===== src/rtl/dmem_lsu.sv =====
// dmem_lsu: load/store unit between the multicycle control FSM and the data
// memory bus. Converts dmem_rd/dmem_we strobes into a single valid/ready
// transaction, lane-shifts store data and byte enables, and aligns and extends
// load data before pulsing done.
// Optional feature: define LSU_MISALIGN_TRAP_EN to trap misaligned half/word
// accesses (no bus cycle, err=1). Left undefined, the offending low address
// bits are forced to zero and the access proceeds.
module dmem_lsu #(
   parameter int ADDR_W   = 32,
   parameter int WAIT_MAX = 64
) (
   input  logic              clk,
   input  logic              rstn,
   input  logic              dmem_rd,
   input  logic [3:0]        dmem_we,
   input  logic [ADDR_W-1:0] addr,
   input  logic [31:0]       wdata,
   input  logic [1:0]        load_size,
   input  logic              load_sign,
   output logic [31:0]       rdata,
   output logic              busy,
   output logic              done,
   output logic              err,
   output logic              mem_req,
   output logic              mem_we,
   output logic [3:0]        mem_be,
   output logic [ADDR_W-1:0] mem_addr,
   output logic [31:0]       mem_wdata,
   input  logic              mem_ready,
   input  logic [31:0]       mem_rdata
);

   localparam int CNT_W = (WAIT_MAX < 2) ? 1 : $clog2(WAIT_MAX + 1);
   localparam logic [CNT_W-1:0] CNT_LAST = CNT_W'(WAIT_MAX - 1);

   typedef enum logic [1:0] {
      IDLE   = 2'd0,
      ACCESS = 2'd1,
      DONE   = 2'd2
   } state_t;

   state_t           state;
   state_t           next_state;
   logic [CNT_W-1:0] wait_cnt;
   logic [1:0]       off_q;
   logic [1:0]       size_q;
   logic             sign_q;

   logic             start;
   logic             is_store;
   logic             store_bad;
   logic             load_bad;
   logic             fault;
   logic [1:0]       req_size;
   logic [1:0]       eff_off;
   logic [31:0]      store_word;
   logic [31:0]      load_shifted;
   logic [31:0]      load_result;
   logic             timeout;

   // Decode the incoming request: size, legality, effective lane offset
   always_comb begin
      start     = dmem_rd | (|dmem_we);
      is_store  = |dmem_we;
      store_bad = is_store && !((dmem_we == 4'b0001) || (dmem_we == 4'b0011) ||
                                (dmem_we == 4'b1111));
      load_bad  = !is_store && (load_size == 2'b11);
      req_size  = load_size;
      if (is_store) begin
         if (dmem_we == 4'b0001)
            req_size = 2'b00;
         else if (dmem_we == 4'b0011)
            req_size = 2'b01;
         else
            req_size = 2'b10;
      end
      eff_off = addr[1:0];
      if (req_size == 2'b01)
         eff_off = {addr[1], 1'b0};
      else if (req_size == 2'b10)
         eff_off = 2'b00;
`ifdef LSU_MISALIGN_TRAP_EN
      fault = store_bad || load_bad ||
              ((req_size == 2'b01) && addr[0]) ||
              ((req_size == 2'b10) && (addr[1:0] != 2'b00));
`else
      fault = store_bad || load_bad;
`endif
      store_word = wdata;
      if (req_size == 2'b00)
         store_word = {4{wdata[7:0]}};
      else if (req_size == 2'b01)
         store_word = {2{wdata[15:0]}};
   end

   // Align the returned bus word to the addressed lane and extend it
   always_comb begin
      load_shifted = mem_rdata >> {off_q, 3'b000};
      case (size_q)
         2'b00:   load_result = sign_q ? {{24{load_shifted[7]}}, load_shifted[7:0]}
                                       : {24'h0, load_shifted[7:0]};
         2'b01:   load_result = sign_q ? {{16{load_shifted[15]}}, load_shifted[15:0]}
                                       : {16'h0, load_shifted[15:0]};
         default: load_result = load_shifted;
      endcase
      timeout = (wait_cnt == CNT_LAST);
   end

   // State register; async reset abandons any transfer in flight
   always_ff @(posedge clk or negedge rstn) begin
      if (!rstn)
         state <= IDLE;
      else
         state <= next_state;
   end

   // Next-state logic and state-derived handshake outputs
   always_comb begin
      next_state = state;
      busy       = 1'b0;
      done       = 1'b0;
      mem_req    = 1'b0;
      case (state)
         IDLE: begin
            if (start)
               next_state = fault ? DONE : ACCESS;
         end
         ACCESS: begin
            busy    = 1'b1;
            mem_req = 1'b1;
            if (mem_ready || timeout)
               next_state = DONE;
         end
         DONE: begin
            busy       = 1'b1;
            done       = 1'b1;
            next_state = IDLE;
         end
         default: next_state = IDLE;
      endcase
   end

   // Capture the request at start, hold bus fields stable, latch the result
   always_ff @(posedge clk or negedge rstn) begin
      if (!rstn) begin
         wait_cnt  <= '0;
         off_q     <= 2'b00;
         size_q    <= 2'b00;
         sign_q    <= 1'b0;
         rdata     <= 32'h0;
         err       <= 1'b0;
         mem_we    <= 1'b0;
         mem_be    <= 4'h0;
         mem_addr  <= '0;
         mem_wdata <= 32'h0;
      end else begin
         case (state)
            IDLE: begin
               if (start) begin
                  wait_cnt  <= '0;
                  off_q     <= eff_off;
                  size_q    <= req_size;
                  sign_q    <= load_sign;
                  err       <= fault;
                  mem_we    <= is_store;
                  mem_be    <= is_store ? (dmem_we << eff_off) : 4'hF;
                  mem_addr  <= {addr[ADDR_W-1:2], 2'b00};
                  mem_wdata <= store_word;
                  if (fault)
                     rdata <= 32'h0;
               end
            end
            ACCESS: begin
               if (mem_ready) begin
                  if (!mem_we)
                     rdata <= load_result;
               end else if (timeout) begin
                  err   <= 1'b1;
                  rdata <= 32'h0;
               end else begin
                  wait_cnt <= wait_cnt + 1'b1;
               end
            end
            default: ;
         endcase
      end
   end

endmodule

===== config.mk =====
export PLATFORM = asap7
export DESIGN_NAME = dmem_lsu
export DESIGN_NICKNAME = d
export VERILOG_FILES = /design/src/rtl/dmem_lsu.sv
export SDC_FILE = /design/constraint.sdc
export NUM_CORES = 1
export LEC_CHECK = 0
export ABC_AREA = 1
export ABC_CLOCK_PERIOD_IN_PS = 570
export BUFFER_PORTS_ARGS = -buffer_cell BUFx2_ASAP7_75t_R
export CELL_PAD_IN_SITES_DETAIL_PLACEMENT = 1
export CELL_PAD_IN_SITES_GLOBAL_PLACEMENT = 2
export CORE_MARGIN = 1.2
export CORE_UTILIZATION = 35
export CORNER = WC
export CTS_CLUSTER_SIZE = 16
export DETAILED_ROUTE_END_ITERATION = 10
export PLACE_DENSITY_LB_ADDON = 0.1
export SETUP_SLACK_MARGIN = 40.0
export SYNTH_ARGS = -nofsm -noshare
export SYNTH_HDL_FRONTEND = slang
export SYNTH_SLANG_ARGS = --single-unit
export TNS_END_PERCENT = 30

===== constraint.sdc =====
# times in ps, capacitances in fF
create_clock -name clk -period 570 [get_ports clk]
set_input_delay 28.5 -clock clk [delete_from_list [all_inputs] [get_ports clk]]
set_output_delay 28.5 -clock clk [all_outputs]
set_load 5 [all_outputs]

===== asap7_excerpts/config.mk =====
# From asap7/config.mk (excerpt)
# A value set with ?= is a default, which the design's own settings replace.
export DONT_USE_CELLS          = *x1p*_ASAP7* *xp*_ASAP7*
export DONT_USE_CELLS          += SDF* ICG*
export PLACE_DENSITY ?= 0.60
export MIN_ROUTING_LAYER       ?= M2
export MIN_CLK_ROUTING_LAYER   ?= M4
export MAX_ROUTING_LAYER       ?= M7

===== asap7_excerpts/tech.lef =====
# From asap7/lef/asap7_tech_1x_201209.lef (excerpt)
LAYER M1
  TYPE ROUTING ;
  DIRECTION VERTICAL ;
  PITCH 0.036 ;
  WIDTH 0.018 ;
END M1
LAYER M2
  TYPE ROUTING ;
  DIRECTION HORIZONTAL ;
  WIDTH 0.018 ;
  PITCH 0.045 0.036 ;
END M2
LAYER M3
  TYPE ROUTING ;
  DIRECTION VERTICAL ;
  PITCH 0.036 ;
  WIDTH 0.018 ;
END M3
LAYER M4
  TYPE ROUTING ;
  DIRECTION HORIZONTAL ;
  PITCH 0.048 ;
  WIDTH 0.024 ;
END M4
LAYER M5
  TYPE ROUTING ;
  DIRECTION VERTICAL ;
  PITCH 0.048 ;
  WIDTH 0.024 ;
END M5
LAYER M6
  TYPE ROUTING ;
  DIRECTION HORIZONTAL ;
  PITCH 0.064 ;
  WIDTH 0.032 ;
END M6
LAYER M7
  TYPE ROUTING ;
  DIRECTION VERTICAL ;
  PITCH 0.064 ;
  WIDTH 0.032 ;
  TYPE ROUTING ;
  DIRECTION VERTICAL ;
END M7
# From asap7/lef/asap7sc7p5t_28_R_1x_220121a.lef (excerpt)
SITE asap7sc7p5t
  CLASS CORE ;
  SIZE 0.054 BY 0.270 ;
END asap7sc7p5t

===== asap7_excerpts/setRC.tcl =====
# From asap7/setRC.tcl (excerpt)
# Resistance in kohm and capacitance in fF, per um of wire. Final timing uses extracted values instead.
set_layer_rc -layer M2 -resistance 4.62311E-02 -capacitance 1.84542E-01
set_layer_rc -layer M3 -resistance 3.63251E-02 -capacitance 1.53955E-01
set_layer_rc -layer M4 -resistance 2.03083E-02 -capacitance 1.89434E-01
set_layer_rc -layer M5 -resistance 1.93005E-02 -capacitance 1.71593E-01
set_layer_rc -layer M6 -resistance 1.18619E-02 -capacitance 1.76146E-01
set_layer_rc -layer M7 -resistance 1.25311E-02 -capacitance 1.47030E-01
set_wire_rc -signal -resistance 3.23151E-02 -capacitance 1.73323E-01
set_wire_rc -clock -resistance 5.13971E-02 -capacitance 1.44549E-01

===== asap7_excerpts/cells.lib =====
/* Excerpt of the cell library that the flow read, with its values unchanged. It holds, for a
   selection of cell families, the type with the most instances after synthesis (run 1). It also
   covers part of the worst setup path after layout (run 1). Some of that path's arcs have their
   delay table, with only the index points near the path's slews and loads. Of an arc's conditions,
   only those that set its delay on the path are kept. Further tables are examples, with their first
   few index points only. All files have the units and conditions of the first. Other cells,
   attributes and tables are omitted. */
/* asap7/lib/NLDM/asap7sc7p5t_AO_RVT_SS_nldm_211120.lib.gz */
library (asap7sc7p5t_AO_RVT_SS_nldm_211120) {
  delay_model : table_lookup;
  capacitive_load_unit (1,ff);
  leakage_power_unit : "1pW";
  time_unit : "1ps";
  voltage_unit : "1V";
  nom_temperature : 100;
  nom_voltage : 0.63;
  operating_conditions (PVT_0P63V_100C) {
    process : 1;
    temperature : 100;
    voltage : 0.63;
  }
  lu_table_template (delay_template_7x7_x1) {
    variable_1 : input_net_transition;
    variable_2 : total_output_net_capacitance;
  }
  power_lut_template (power_template_7x7_x1) {
    variable_1 : input_transition_time;
    variable_2 : total_output_net_capacitance;
  }
  cell (AO21x1_ASAP7_75t_R) {
    area : 0.08748;
    leakage_power () {
      value : 1595.57;
    }
    pin (Y) {
      direction : output;
      function : "(A1 * A2) + (B)";
      timing () {
        related_pin : "B";
        timing_sense : positive_unate;
        timing_type : combinational;
        when : "(!A1 * A2)";
        cell_rise (delay_template_7x7_x1) {
          index_1 ("10, 20, 40, 80, 160, 320");
          index_2 ("0.72, 1.44");
          values ( \
            "21.4816, 26.4092", \
            "25.0036, 29.9268", \
            "30.6768, 35.6699", \
            "38.6171, 43.681", \
            "49.503, 54.7643", \
            "64.017, 69.8778" \
          );
        }
      }
      internal_power () {
        related_pin : "B";
        when : "(!A1 * !A2)";
        rise_power (power_template_7x7_x1) {
          index_1 ("5, 10, 20");
          index_2 ("0.72, 1.44");
          values ( \
            "0.0825674, 0.085276", \
            "0.0801757, 0.0829891", \
            "0.0757783, 0.0782676" \
          );
        }
      }
    }
    pin (A1) {
      direction : input;
      capacitance : 0.514506;
    }
    pin (A2) {
      direction : input;
      capacitance : 0.528252;
    }
    pin (B) {
      direction : input;
      capacitance : 0.529141;
    }
  }
}
/* asap7/lib/NLDM/asap7sc7p5t_INVBUF_RVT_SS_nldm_220122.lib.gz */
library (asap7sc7p5t_INVBUF_RVT_SS_nldm_211120) {
  lu_table_template (delay_template_7x7_x1) {
    variable_1 : input_net_transition;
    variable_2 : total_output_net_capacitance;
  }
  cell (BUFx2_ASAP7_75t_R) {
    area : 0.0729;
    pin (Y) {
      direction : output;
      function : "A";
      timing () {
        related_pin : "A";
        timing_sense : positive_unate;
        timing_type : combinational;
        cell_rise (delay_template_7x7_x1) {
          index_1 ("5, 10, 20");
          index_2 ("1.44, 2.88");
          values ( \
            "24.4071, 29.7048", \
            "26.3042, 31.6256", \
            "29.897, 35.1704" \
          );
        }
      }
    }
    pin (A) {
      direction : input;
      capacitance : 0.5065;
    }
  }
  cell (INVx1_ASAP7_75t_R) {
    area : 0.04374;
    leakage_power () {
      value : 707.158;
    }
    pin (Y) {
      direction : output;
      function : "!A";
    }
    pin (A) {
      direction : input;
      capacitance : 0.578766;
    }
  }
}
/* asap7/lib/NLDM/asap7sc7p5t_OA_RVT_SS_nldm_211120.lib.gz */
library (asap7sc7p5t_OA_RVT_SS_nldm_211120) {
  cell (OAI21x1_ASAP7_75t_R) {
    area : 0.11664;
    leakage_power () {
      value : 1909.21;
    }
    pin (Y) {
      direction : output;
      function : "(!A1 * !A2) + (!B)";
    }
    pin (A1) {
      direction : input;
      capacitance : 1.02824;
    }
    pin (A2) {
      direction : input;
      capacitance : 0.874367;
    }
    pin (B) {
      direction : input;
      capacitance : 1.16756;
    }
  }
}
/* asap7/lib/NLDM/asap7sc7p5t_SEQ_RVT_SS_nldm_220123.lib */
library (asap7sc7p5t_SEQ_RVT_SS_nldm_220123) {
  lu_table_template (delay_template_7x7) {
    variable_1 : input_net_transition;
    variable_2 : total_output_net_capacitance;
  }
  power_lut_template (passive_power_template_7x1) {
    variable_1 : input_transition_time;
  }
  cell (DFFASRHQNx1_ASAP7_75t_R) {
    area : 0.37908;
    leakage_power () {
      value : 4004.39;
    }
    pin (QN) {
      direction : output;
      function : "IQN";
      timing () {
        related_pin : "CLK";
        timing_sense : non_unate;
        timing_type : rising_edge;
        cell_fall (delay_template_7x7) {
          index_1 ("10, 20, 40, 80");
          index_2 ("1.44, 2.88, 5.76");
          values ( \
            "91.5516, 105.75, 126.286", \
            "95.2297, 109.433, 129.978", \
            "102.134, 116.347, 136.878", \
            "113.186, 127.4, 147.952" \
          );
        }
      }
    }
    pin (CLK) {
      direction : input;
      capacitance : 0.433982;
      internal_power () {
        when : "(!D * !RESETN * !SETN * !QN)";
        rise_power (passive_power_template_7x1) {
          index_1 ("5, 10, 20");
          values ( \
            "0.212268, 0.210696, 0.208206" \
          );
        }
      }
    }
    pin (D) {
      direction : input;
      capacitance : 0.527811;
    }
    pin (RESETN) {
      direction : input;
      capacitance : 0.704025;
    }
    pin (SETN) {
      direction : input;
      capacitance : 1.02641;
    }
    ff (IQN,IQNN) {
      clear : "!SETN";
      clocked_on : "CLK";
      next_state : "!D";
      preset : "!RESETN";
    }
  }
}
/* asap7/lib/NLDM/asap7sc7p5t_SIMPLE_RVT_SS_nldm_211120.lib.gz */
library (asap7sc7p5t_SIMPLE_RVT_SS_nldm_211120) {
  lu_table_template (delay_template_7x7_x1) {
    variable_1 : input_net_transition;
    variable_2 : total_output_net_capacitance;
  }
  cell (NAND2x1_ASAP7_75t_R) {
    area : 0.08748;
    leakage_power () {
      value : 1019.9;
    }
    pin (Y) {
      direction : output;
      function : "(!A) + (!B)";
      timing () {
        related_pin : "A";
        timing_sense : negative_unate;
        timing_type : combinational;
        cell_rise (delay_template_7x7_x1) {
          index_1 ("20, 40");
          index_2 ("1.44, 2.88");
          values ( \
            "25.1208, 34.5319", \
            "32.5429, 42.1174" \
          );
        }
      }
    }
    pin (A) {
      direction : input;
      capacitance : 0.924899;
    }
    pin (B) {
      direction : input;
      capacitance : 0.924444;
    }
  }
}

======== Word-level counts from Yosys, hierarchy flattened ========
Index checks and enable logic that the tools add are counted.
operators by class
  add/sub/neg operators ................... 1
  reductions and logical operators ........ 19
  shift operators ......................... 2
  multiplexer cells ....................... 32
  eq/ne operators ......................... 18
  bitwise gates (word level) .............. 1
operators with widths
  kind                                            number
  2-to-1 mux 32 bit                               9
  one-hot mux 32 bit (2 select lines)             2
  right shift 32 x 5 -> 32 bit                    1
  2-to-1 mux 7 bit                                3
  2-to-1 mux 2 bit                                8
  one-hot mux 7 bit (2 select lines)              1
  != test 2 bit (second input constant)           6
  AND reduction 4 bit                             2
  adder 7 x 1 -> 7 bit (second input constant)    1
  == test 7 x 6 -> 1 bit (second input constant)  1
  == test 2 x 1 -> 1 bit (second input constant)  3
  == test 2 bit (second input constant)           3
  zero test 2 bit                                 3
  2-to-1 mux 1 bit                                6
  != test 3 bit (second input constant)           2
  AND reduction 5 bit                             1
  == test 4 x 1 -> 1 bit (second input constant)  1
  == test 4 x 2 -> 1 bit (second input constant)  1
  == test 4 bit (second input constant)           1
  logical OR 1 bit                                4
  2-to-1 mux 4 bit                                1
  one-hot mux 2 bit (2 select lines)              1
  AND reduction 2 bit                             2
  OR reduction 4 bit                              1
  other kinds (7)                                 9
storage, ports and cells
  input port bits ......................... 107
  flip-flop bits (word level) ............. 114

======== Longest topological paths before layout ========
Gate-level depths: netlist (run 1).
  depth after elaboration ................. 9
  mapped depth ............................ 10

======== Worst setup path after synthesis (run 1) ========
No wires, ideal clock.
  path kind ............................... reg-to-reg
  start point ............................. reg wait_cnt[0]
  end point ............................... reg wait_cnt[4]
  setup time .............................. 42.3 ps
  data required time ...................... 527.7 ps
  arrival time ............................ 443.1 ps
  buffers on the path ..................... 1
  path slack .............................. 84.6 ps
  cell stages (with the launch flop) ...... 8
  period minus slack after synthesis ...... 485.4 ps
  cell sequence ........................... DFFASRHQNx1 NOR2x2 NAND3x2 NOR3x2 AOI21x1 NAND2x2 BUFx12f OAI22x1
on the way
  cells in the longest elaborated chain, start to end .. 4
RTL lines
  element                             RTL line  RTL
  start, declared                     44        logic [CNT_W-1:0] wait_cnt;
  start signal, assigned              181       wait_cnt <= wait_cnt + 1'b1;
  adder 7 x 1 -> 7 bit                181
  2-to-1 mux 7 bit                    177       end else if (timeout) begin
  2-to-1 mux 7 bit                    174       if (mem_ready) begin
  one-hot mux 7 bit (2 select lines)  157       case (state)
Parallel ways exist; a longest one is shown, timed or not. The select of a mux whose other input is x is not followed.
A chain may end at the register's enable or synchronous reset.

======== Worst setup path in the final report (run 1) ========
  start point ............................. reg state[1]
  end point ............................... reg mem_wdata[23]
on the way
  cells in the longest elaborated chain, start to end .. 2
RTL lines
  element                               RTL line  RTL
  start, declared                       42        state_t state;
  start signal, assigned                114       state <= next_state;
  zero test 2 bit                       157
  AND reduction 2 bit (no source line)  n/a
  end signal, assigned                  168       mem_wdata <= store_word;
  end, declared                         28        output logic [31:0] mem_wdata,
Every way passes these cells.

======== Use of the excerpt's cells after synthesis (run 1) ========
instances and area
  cell type         number  total area (um^2)
  INVx1             140     6.124
  DFFASRHQNx1       114     43.215
  AO21x1            79      6.911
  NAND2x1           49      4.287
  OAI21x1           48      5.599
  BUFx2             41      2.989
  other types (24)  306     37.223
  total             777     106.347

======== Slew, load and delay along the final worst setup path (run 1) ========
With extracted wires. A load is pins plus wire; the timer also models wire resistance, so a delay can differ from the table's value at that load.
start of the path
  path kind ............................... reg-to-reg
  clock arrival at the launching flip-flop .. 122.5 ps
arcs
  cell type    pins       transitions   input wire delay (ps)  input slew (ps)  fanout  load (fF)  arc delay (ps)  arrival at the output (ps)
  DFFASRHQNx1  CLK to QN  rise to fall  0.0                    20.8             2       1.70       98.0            220.5
  BUFx2        A to Y     fall to fall  0.1                    47.7             5       3.92       49.6            270.2
  AND2x2       A to Y     fall to fall  0.1                    28.2             3       3.44       44.1            314.4
  NAND2x1      A to Y     fall to rise  0.6                    26.9             2       2.35       33.6            348.6
  BUFx6f       A to Y     rise to rise  0.1                    49.1             81      69.96      78.8            427.5
  AO21x1       B to Y     rise to rise  48.8                   242.7            1       0.62       56.2            532.6
  AO21x1       B to Y     rise to rise  0.0                    20.4             1       0.57       24.1            556.7
  BUFx2        A to Y     rise to rise  0.0                    16.6             1       0.57       25.5            582.2
  OA21x2       B to Y     rise to rise  0.0                    10.7             1       0.56       29.4            611.6
at the end point
  arrival time ............................ 611.6 ps
  data required time ...................... 658.8 ps
  path slack .............................. 47.2 ps

==> results of run 1 <==
metal layers:
metal	up-vias	share of wire	wire [microns]	track usage
M7	-	0	0	0
M4	144	0.085	257	0.0403
M2	4923	0.36	1100	0.193
M5	0	0.049	149	0.0315
M6	0	0	0	0
M3	395	0.50	1530	0.202
M1	3420	-	-	-
cell type report:
type                            instances  area, sq um  share of cell area
Timing Repair Buffer                  436         32.3               0.218
Inverter                              145         6.46              0.0435
Multi-Input combinational cell        467         52.3               0.353
Tie cell                              116         5.07              0.0342
Clock buffer                           27         5.10              0.0344
Sequential cell                       114         43.2               0.291
Clock inverter                          2        0.146            0.000983
Tap cell                              128         3.73              0.0252
cells by family (layout without fill, tap and decap cells):
group	after synthesis	after routing
AOI/OAI and AO/OA	257	257
and+or+nand+nor	207	207
other	2	116
buffers and inverters	194	610
DFF	114	114
xor gates and xnor gates	3	3
cells in the mapped netlist (2+ instances only):
| cell | number | area [sq um] |
|---|---|---|
| AND2x2 | 33 | 2.89 |
| AND3x1 | 35 | 3.06 |
| AO21x1 | 79 | 6.91 |
| AOI211x1 | 19 | 3.32 |
| AOI21x1 | 56 | 6.53 |
| AOI22x1 | 24 | 3.50 |
| BUFx12f | 3 | 0.787 |
| BUFx2 | 41 | 2.99 |
| BUFx3 | 3 | 0.262 |
| BUFx6f | 2 | 0.292 |
| DFFASRHQNx1 | 114 | 43.2 |
| INVx1 | 140 | 6.12 |
| INVx2 | 5 | 0.292 |
| NAND2x1 | 49 | 4.29 |
| NAND2x2 | 12 | 1.75 |
| NAND3x1 | 4 | 0.642 |
| NAND3x2 | 16 | 4.67 |
| NOR2x1 | 46 | 4.02 |
| NOR2x2 | 2 | 0.292 |
| OA21x2 | 29 | 2.96 |
| OAI21x1 | 48 | 5.60 |
| OAI22x1 | 2 | 0.292 |
| OR2x2 | 2 | 0.175 |
| OR3x1 | 6 | 0.525 |
| XOR2x2 | 2 | 0.321 |
what timing repair did:
action                                  4_1_cts  5_1_grt
hold endpoints to repair                    143        4
setup buffers                                 0        0
hold buffers                                198        4
endpoints found under the setup margin        0        0
state kept, by name (all words and copies together) (netlist names):
signal and count:
state 2, mem_be 4, err 1, size_q 2, mem_addr 30, mem_wdata 32, off_q 2, wait_cnt 7
mem_we 1, sign_q 1, rdata 32
worst max path at each step:
stage | endpoint | slack, ps | depth (start not counted) | startpoint
after floorplan | wait_cnt[4] | 85 | 7 | wait_cnt[0]
after CTS | mem_wdata[23] | 66 | 8 | state[1]
after global routing | mem_wdata[23] | 41 | 8 | state[1]
after global placement | rdata[4] | 91 | 9 | dmem_we[3]
after detailed placement | rdata[4] | 86 | 7 | state[0]
final | mem_wdata[23] | 47 | 8 | state[1]
worst register-to-register path: stages, from the launching register on:
cell,delay [ps]
DFFASRHQNx1,98
BUFx2,50
AND2x2,44
NAND2x1,34
BUFx6f,79
AO21x1,105
AO21x1,24
BUFx2,26
OA21x2,29
power groups by stage:
| stage | registers, uW | clock network (uW) | logic, uW |
|---|---|---|---|
| after floorplan | 319 | 0 | 552 |
| after global placement | 324 | 0 | 702 |
| after detailed placement | 324 | 0 | 704 |
| after CTS | 322 | 223 | 748 |
| after global routing | 326 | 230 | 782 |
| final | 321 | 220 | 744 |
per-stage QoR:
step           instances  hold slack [ps]
2_1_floorplan        891            0.252
3_3_place_gp        1204             65.7
3_5_place_dp        1204             66.3
4_1_cts             1431           0.0324
5_1_grt             1435            0.247
6_report            1435             2.64
==> results.json, run 1 <==
{
  "die_h_microns": 19.8,
  "clkSinkCount": 114,
  "dp_hpwl_mm": 2.11,
  "maxCapViolCount": 0,
  "clockRootBuffer": "BUFx4",
  "end_kind": "register",
  "mappedNetlistArea_sq_um": 106,
  "status": "completed",
  "clockPowerShare": 0.171,
  "critPathMaxFanout": 81,
  "avgSynthCellArea_sq_um": 0.137,
  "worstSetupPathType": "register to register",
  "start_util": 0.354,
  "hold_viol": 0,
  "synth_compound_gate_area_share": 0.274,
  "arrival_ps": 612,
  "fp.dieW_microns": 19.8,
  "internal-power_uw": 711,
  "path_cells": "BUFx2 > AND2x2 > NAND2x1 > BUFx6f > AO21x1 > AO21x1 > BUFx2 > OA21x2",
  "yosys.area_share.xor_xnor": 0.00452,
  "grt_overflow": 0,
  "synth-seq-cells": 114,
  "grt_start_max_net_pins": 82,
  "ant_nets": 0,
  "rsz0062_at_grt": "no",
  "routed_wirelength_mm": 3.04,
  "syn_to_final_growth_pct": 39.5,
  "fin_tns_setup_ps": 0,
  "p_per_area_mw_per_mm2": 8670,
  "holdPathStages": 6,
  "core_sq_um": 300,
  "synthFlopType": "DFFASRHQNx1",
  "clk_pin_slew_ps": 21,
  "final_cell_mix": "BUFx2 (424), INVx1 (138), DFFASRHQNx1 (114), TIEHIx1 (114), AO21x1 (79)",
  "reg2reg_to": "mem_wdata[23]",
  "layout-drive-gt1-share": 0.436,
  "post-route-min-period_ps": 523,
  "rows": 64,
  "r2r_setup_slack_ps": 47,
  "grt_first_pass_wirelength_mm": 4.71,
  "slew_headroom": 0.126,
  "final_nets": 1404,
  "die_area_sq_um": 393,
  "required_ps": 659,
  "dr.pass1.iters": 4,
  "cts_buffers": 17,
  "netlist_instances": 777,
  "synth-simple-area-share": 0.213,
  "seqPwrFrac": 0.250,
  "clockBufferDepth": 2,
  "track_usage": 0.0958,
  "reg2reg_from": "state[1]",
  "slowest_delay_ps": 98,
  "cpLargestDelayFamily": "buffers and inverters",
  "cts_tree": "built",
  "crit_buf_inv": 3,
  "post-route-drc-count": 0,
  "ys_types": 30,
  "hold_path_end": "rdata[0]",
  "utilization": 0.494,
  "drt_iter0_drc": 96,
  "diodes": 0,
  "post-place-ws_ps": 86.5,
  "place_congestion": 0.539,
  "yosysWarnings": 1,
  "insertion_delay_ps": 123,
  "synth_comb_area_leader": "compound AO/OA/AOI/OAI gates",
  "place_area_sq_um": 128,
  "finalWorstSetupSlack_ps": 47.2,
  "finalSetupViolCount": 0,
  "p_sw_uw": 573,
  "r2r_cells": 8,
  "ys_seq_area_frac": 0.406,
  "io_buffers": 209,
  "htree_levels": 4,
  "crit_path_start_kind": "register",
  "drv_slew": 0,
  "cellLeakagePower_uw": 1.44,
  "power_frac_comb": 0.579,
  "final_common_cell": "BUFx2",
  "grt_pass1_vias": 9003,
  "vias": 8882,
  "slowest_stage": "DFFASRHQNx1",
  "fillers": 2221,
  "min_from": "mem_rdata[0]",
  "routed_via_density": 6.19,
  "fin_area_sq_um": 148,
  "p_sw_frac": 0.446,
  "max-vdd-ir-drop_mv": 3.21,
  "wire_per_inst_microns": 2.11,
  "tightest_slew_ps": 280,
  "hp-class": "primary input to register",
  "fin_crit_sh": 0.917,
  "max_freq_ghz": 1.91,
  "skew_ps": 7.51,
  "power_uw": 1290,
  "synthArstFlopShare": 1.00,
  "synthAdderAreaFrac": 0,
  "ios": 212
}
(Power assumes the default switching activity.)
==> inputs of run 2 (changes only) <==
--- a/config.mk
+++ b/config.mk
@@ -10,7 +10,6 @@
 export BUFFER_PORTS_ARGS = -buffer_cell BUFx2_ASAP7_75t_R
 export CELL_PAD_IN_SITES_DETAIL_PLACEMENT = 1
 export CELL_PAD_IN_SITES_GLOBAL_PLACEMENT = 2
-export CORE_MARGIN = 1.2
 export CORE_UTILIZATION = 35
 export CORNER = WC
 export CTS_CLUSTER_SIZE = 16
==> results.json, run 2 (same netlist as run 1, synthesis figures left out) <==
{
  "max-vdd-ir-drop_mv": 2.49,
  "fin_crit_sh": 0.880,
  "grt_overflow": 0,
  "skew_ps": 7.32,
  "critPathMaxFanout": 10,
  "grt_first_pass_wirelength_mm": 4.75,
  "final_common_cell": "BUFx2",
  "grt_pass1_vias": 9087,
  "fillers": 2193,
  "slew_headroom": 0.133,
  "post-place-ws_ps": 72.5,
  "p_sw_frac": 0.453,
  "dr.pass1.iters": 3,
  "diodes": 0,
  "die_h_microns": 19.4,
  "tightest_slew_ps": 277,
  "internal-power_uw": 702,
  "fin_tns_setup_ps": 0,
  "power_frac_comb": 0.578,
  "routed_via_density": 6.17,
  "start_util": 0.354,
  "die_area_sq_um": 378,
  "worstSetupPathType": "register to register",
  "drt_iter0_drc": 146,
  "clk_pin_slew_ps": 22,
  "htree_levels": 4,
  "routed_wirelength_mm": 3.02,
  "post-route-min-period_ps": 501,
  "wire_per_inst_microns": 2.08,
  "crit_path_start_kind": "register",
  "hold_viol": 0,
  "core_sq_um": 300,
  "insertion_delay_ps": 123,
  "postCtsSetupRepairBufs": 0,
  "syn_to_final_growth_pct": 40.6,
  "clockPowerShare": 0.172,
  "arrival_ps": 613,
  "clkSinkCount": 114,
  "track_usage": 0.0988,
  "vias": 8968,
  "maxCapViolCount": 0,
  "ant_nets": 0,
  "cts_buffers": 17,
  "reg.largest.list": "mem_wdata (32), rdata (32), mem_addr (30)",
  "seqPwrFrac": 0.250,
  "clockRootBuffer": "BUFx4",
  "layout-drive-gt1-share": 0.444,
  "finalSetupViolCount": 0,
  "dp_hpwl_mm": 2.08,
  "cellLeakagePower_uw": 1.46,
  "ios": 212,
  "required_ps": 681,
  "drv_slew": 0,
  "grt_start_max_net_pins": 68,
  "cts_tree": "built",
  "p_sw_uw": 582,
  "final_nets": 1419,
  "p_per_area_mw_per_mm2": 8590,
  "clockBufferDepth": 2,
  "hp-class": "primary input to register",
  "max_freq_ghz": 1.99,
  "end_kind": "register",
  "finalWorstSetupSlack_ps": 68.6,
  "status": "completed",
  "fp.dieW_microns": 19.4,
  "io_buffers": 209,
  "rows": 64,
  "place_congestion": 0.548,
  "final_cell_mix": "BUFx2 (437), INVx1 (138), DFFASRHQNx1 (114), TIEHIx1 (114), AO21x1 (79)",
  "post-route-drc-count": 0,
  "rsz0062_at_grt": "no"
}
## run 2: cell types whose count changed in the layout (fill, tap and decap cells not counted), sizes merged
cell	previous run	this run
BUF	463	474
INV	147	154
## run 2: critical path, cell delays in order, from the launching register on
cell and delay (ps):
DFFASRHQNx1 146, AND2x2 65, OAI21x1 30, AOI21x1 28, NOR2x1 71, BUFx6f 59, AOI21x1 27, NAND3x2 44
NAND2x2 15
## run 2: final cells by class
type	instances	area [sq um]	share of cell area
Tie cell	116	5.07	0.0339
Sequential cell	114	43.2	0.289
Clock buffer	23	4.53	0.0303
Tap cell	128	3.73	0.0250
Multi-Input combinational cell	467	52.3	0.350
Inverter	145	6.46	0.0432
Clock inverter	9	0.802	0.00536
Timing Repair Buffer	451	33.4	0.224
## run 2: path summary, 6_finish.rpt
| check | start | end | slack [ps] | cells past startpoint |
|---|---|---|---|---|
| min in group asynchronous | rstn | mem_addr[16] | 17 | 5 |
| hold / removal | dmem_we[1] | mem_be[3] | 3 | 6 |
| setup / recovery | off_q[0] | rdata[22] | 69 | 8 |
| max in group asynchronous | rstn | wait_cnt[5] | 467 | 5 |
| setup reg to reg | off_q[0] | rdata[22] | 69 | 8 |
| hold reg to reg | rdata[16] | rdata[16] | 96 | 3 |
## run 2: what timing repair did
| action | 4_1_cts | 5_1_grt |
|---|---|---|
| hold endpoints to repair | 148 | 11 |
| hold buffers | 205 | 11 |
| setup endpoints to repair | 0 | 0 |
## run 2: metrics by stage
stage	utilization	hold slack (ps)	total power (uW)	cell area [sq um]	std cells
4_1_cts	0.495	0.270	1290	149	1442
2_1_floorplan	-	0.252	871	111	891
6_report	0.498	2.52	1280	150	1453
3_3_place_gp	0.427	65.9	1020	128	1205
5_1_grt	0.498	0.147	1340	150	1453
3_5_place_dp	0.427	66.9	1020	128	1205
## run 2: routing by layer
metal	GRT usage	wire length, microns	share of wire	vias to the layer above
M1	-	-	-	3450
M2	0.207	1110	0.37	4937
M3	0.202	1520	0.50	451
M4	0.0441	271	0.090	130
M5	0.0293	124	0.041	0
M6	0	0	0	0
M7	0	0	0	-
## run 2: power groups by stage
stage,clock [uW],combinational [uW],sequential (uW)
after floorplan,0,552,319
after global placement,0,698,323
after detailed placement,0,698,325
after CTS,225,745,321
after global routing,231,782,325
final,221,742,321
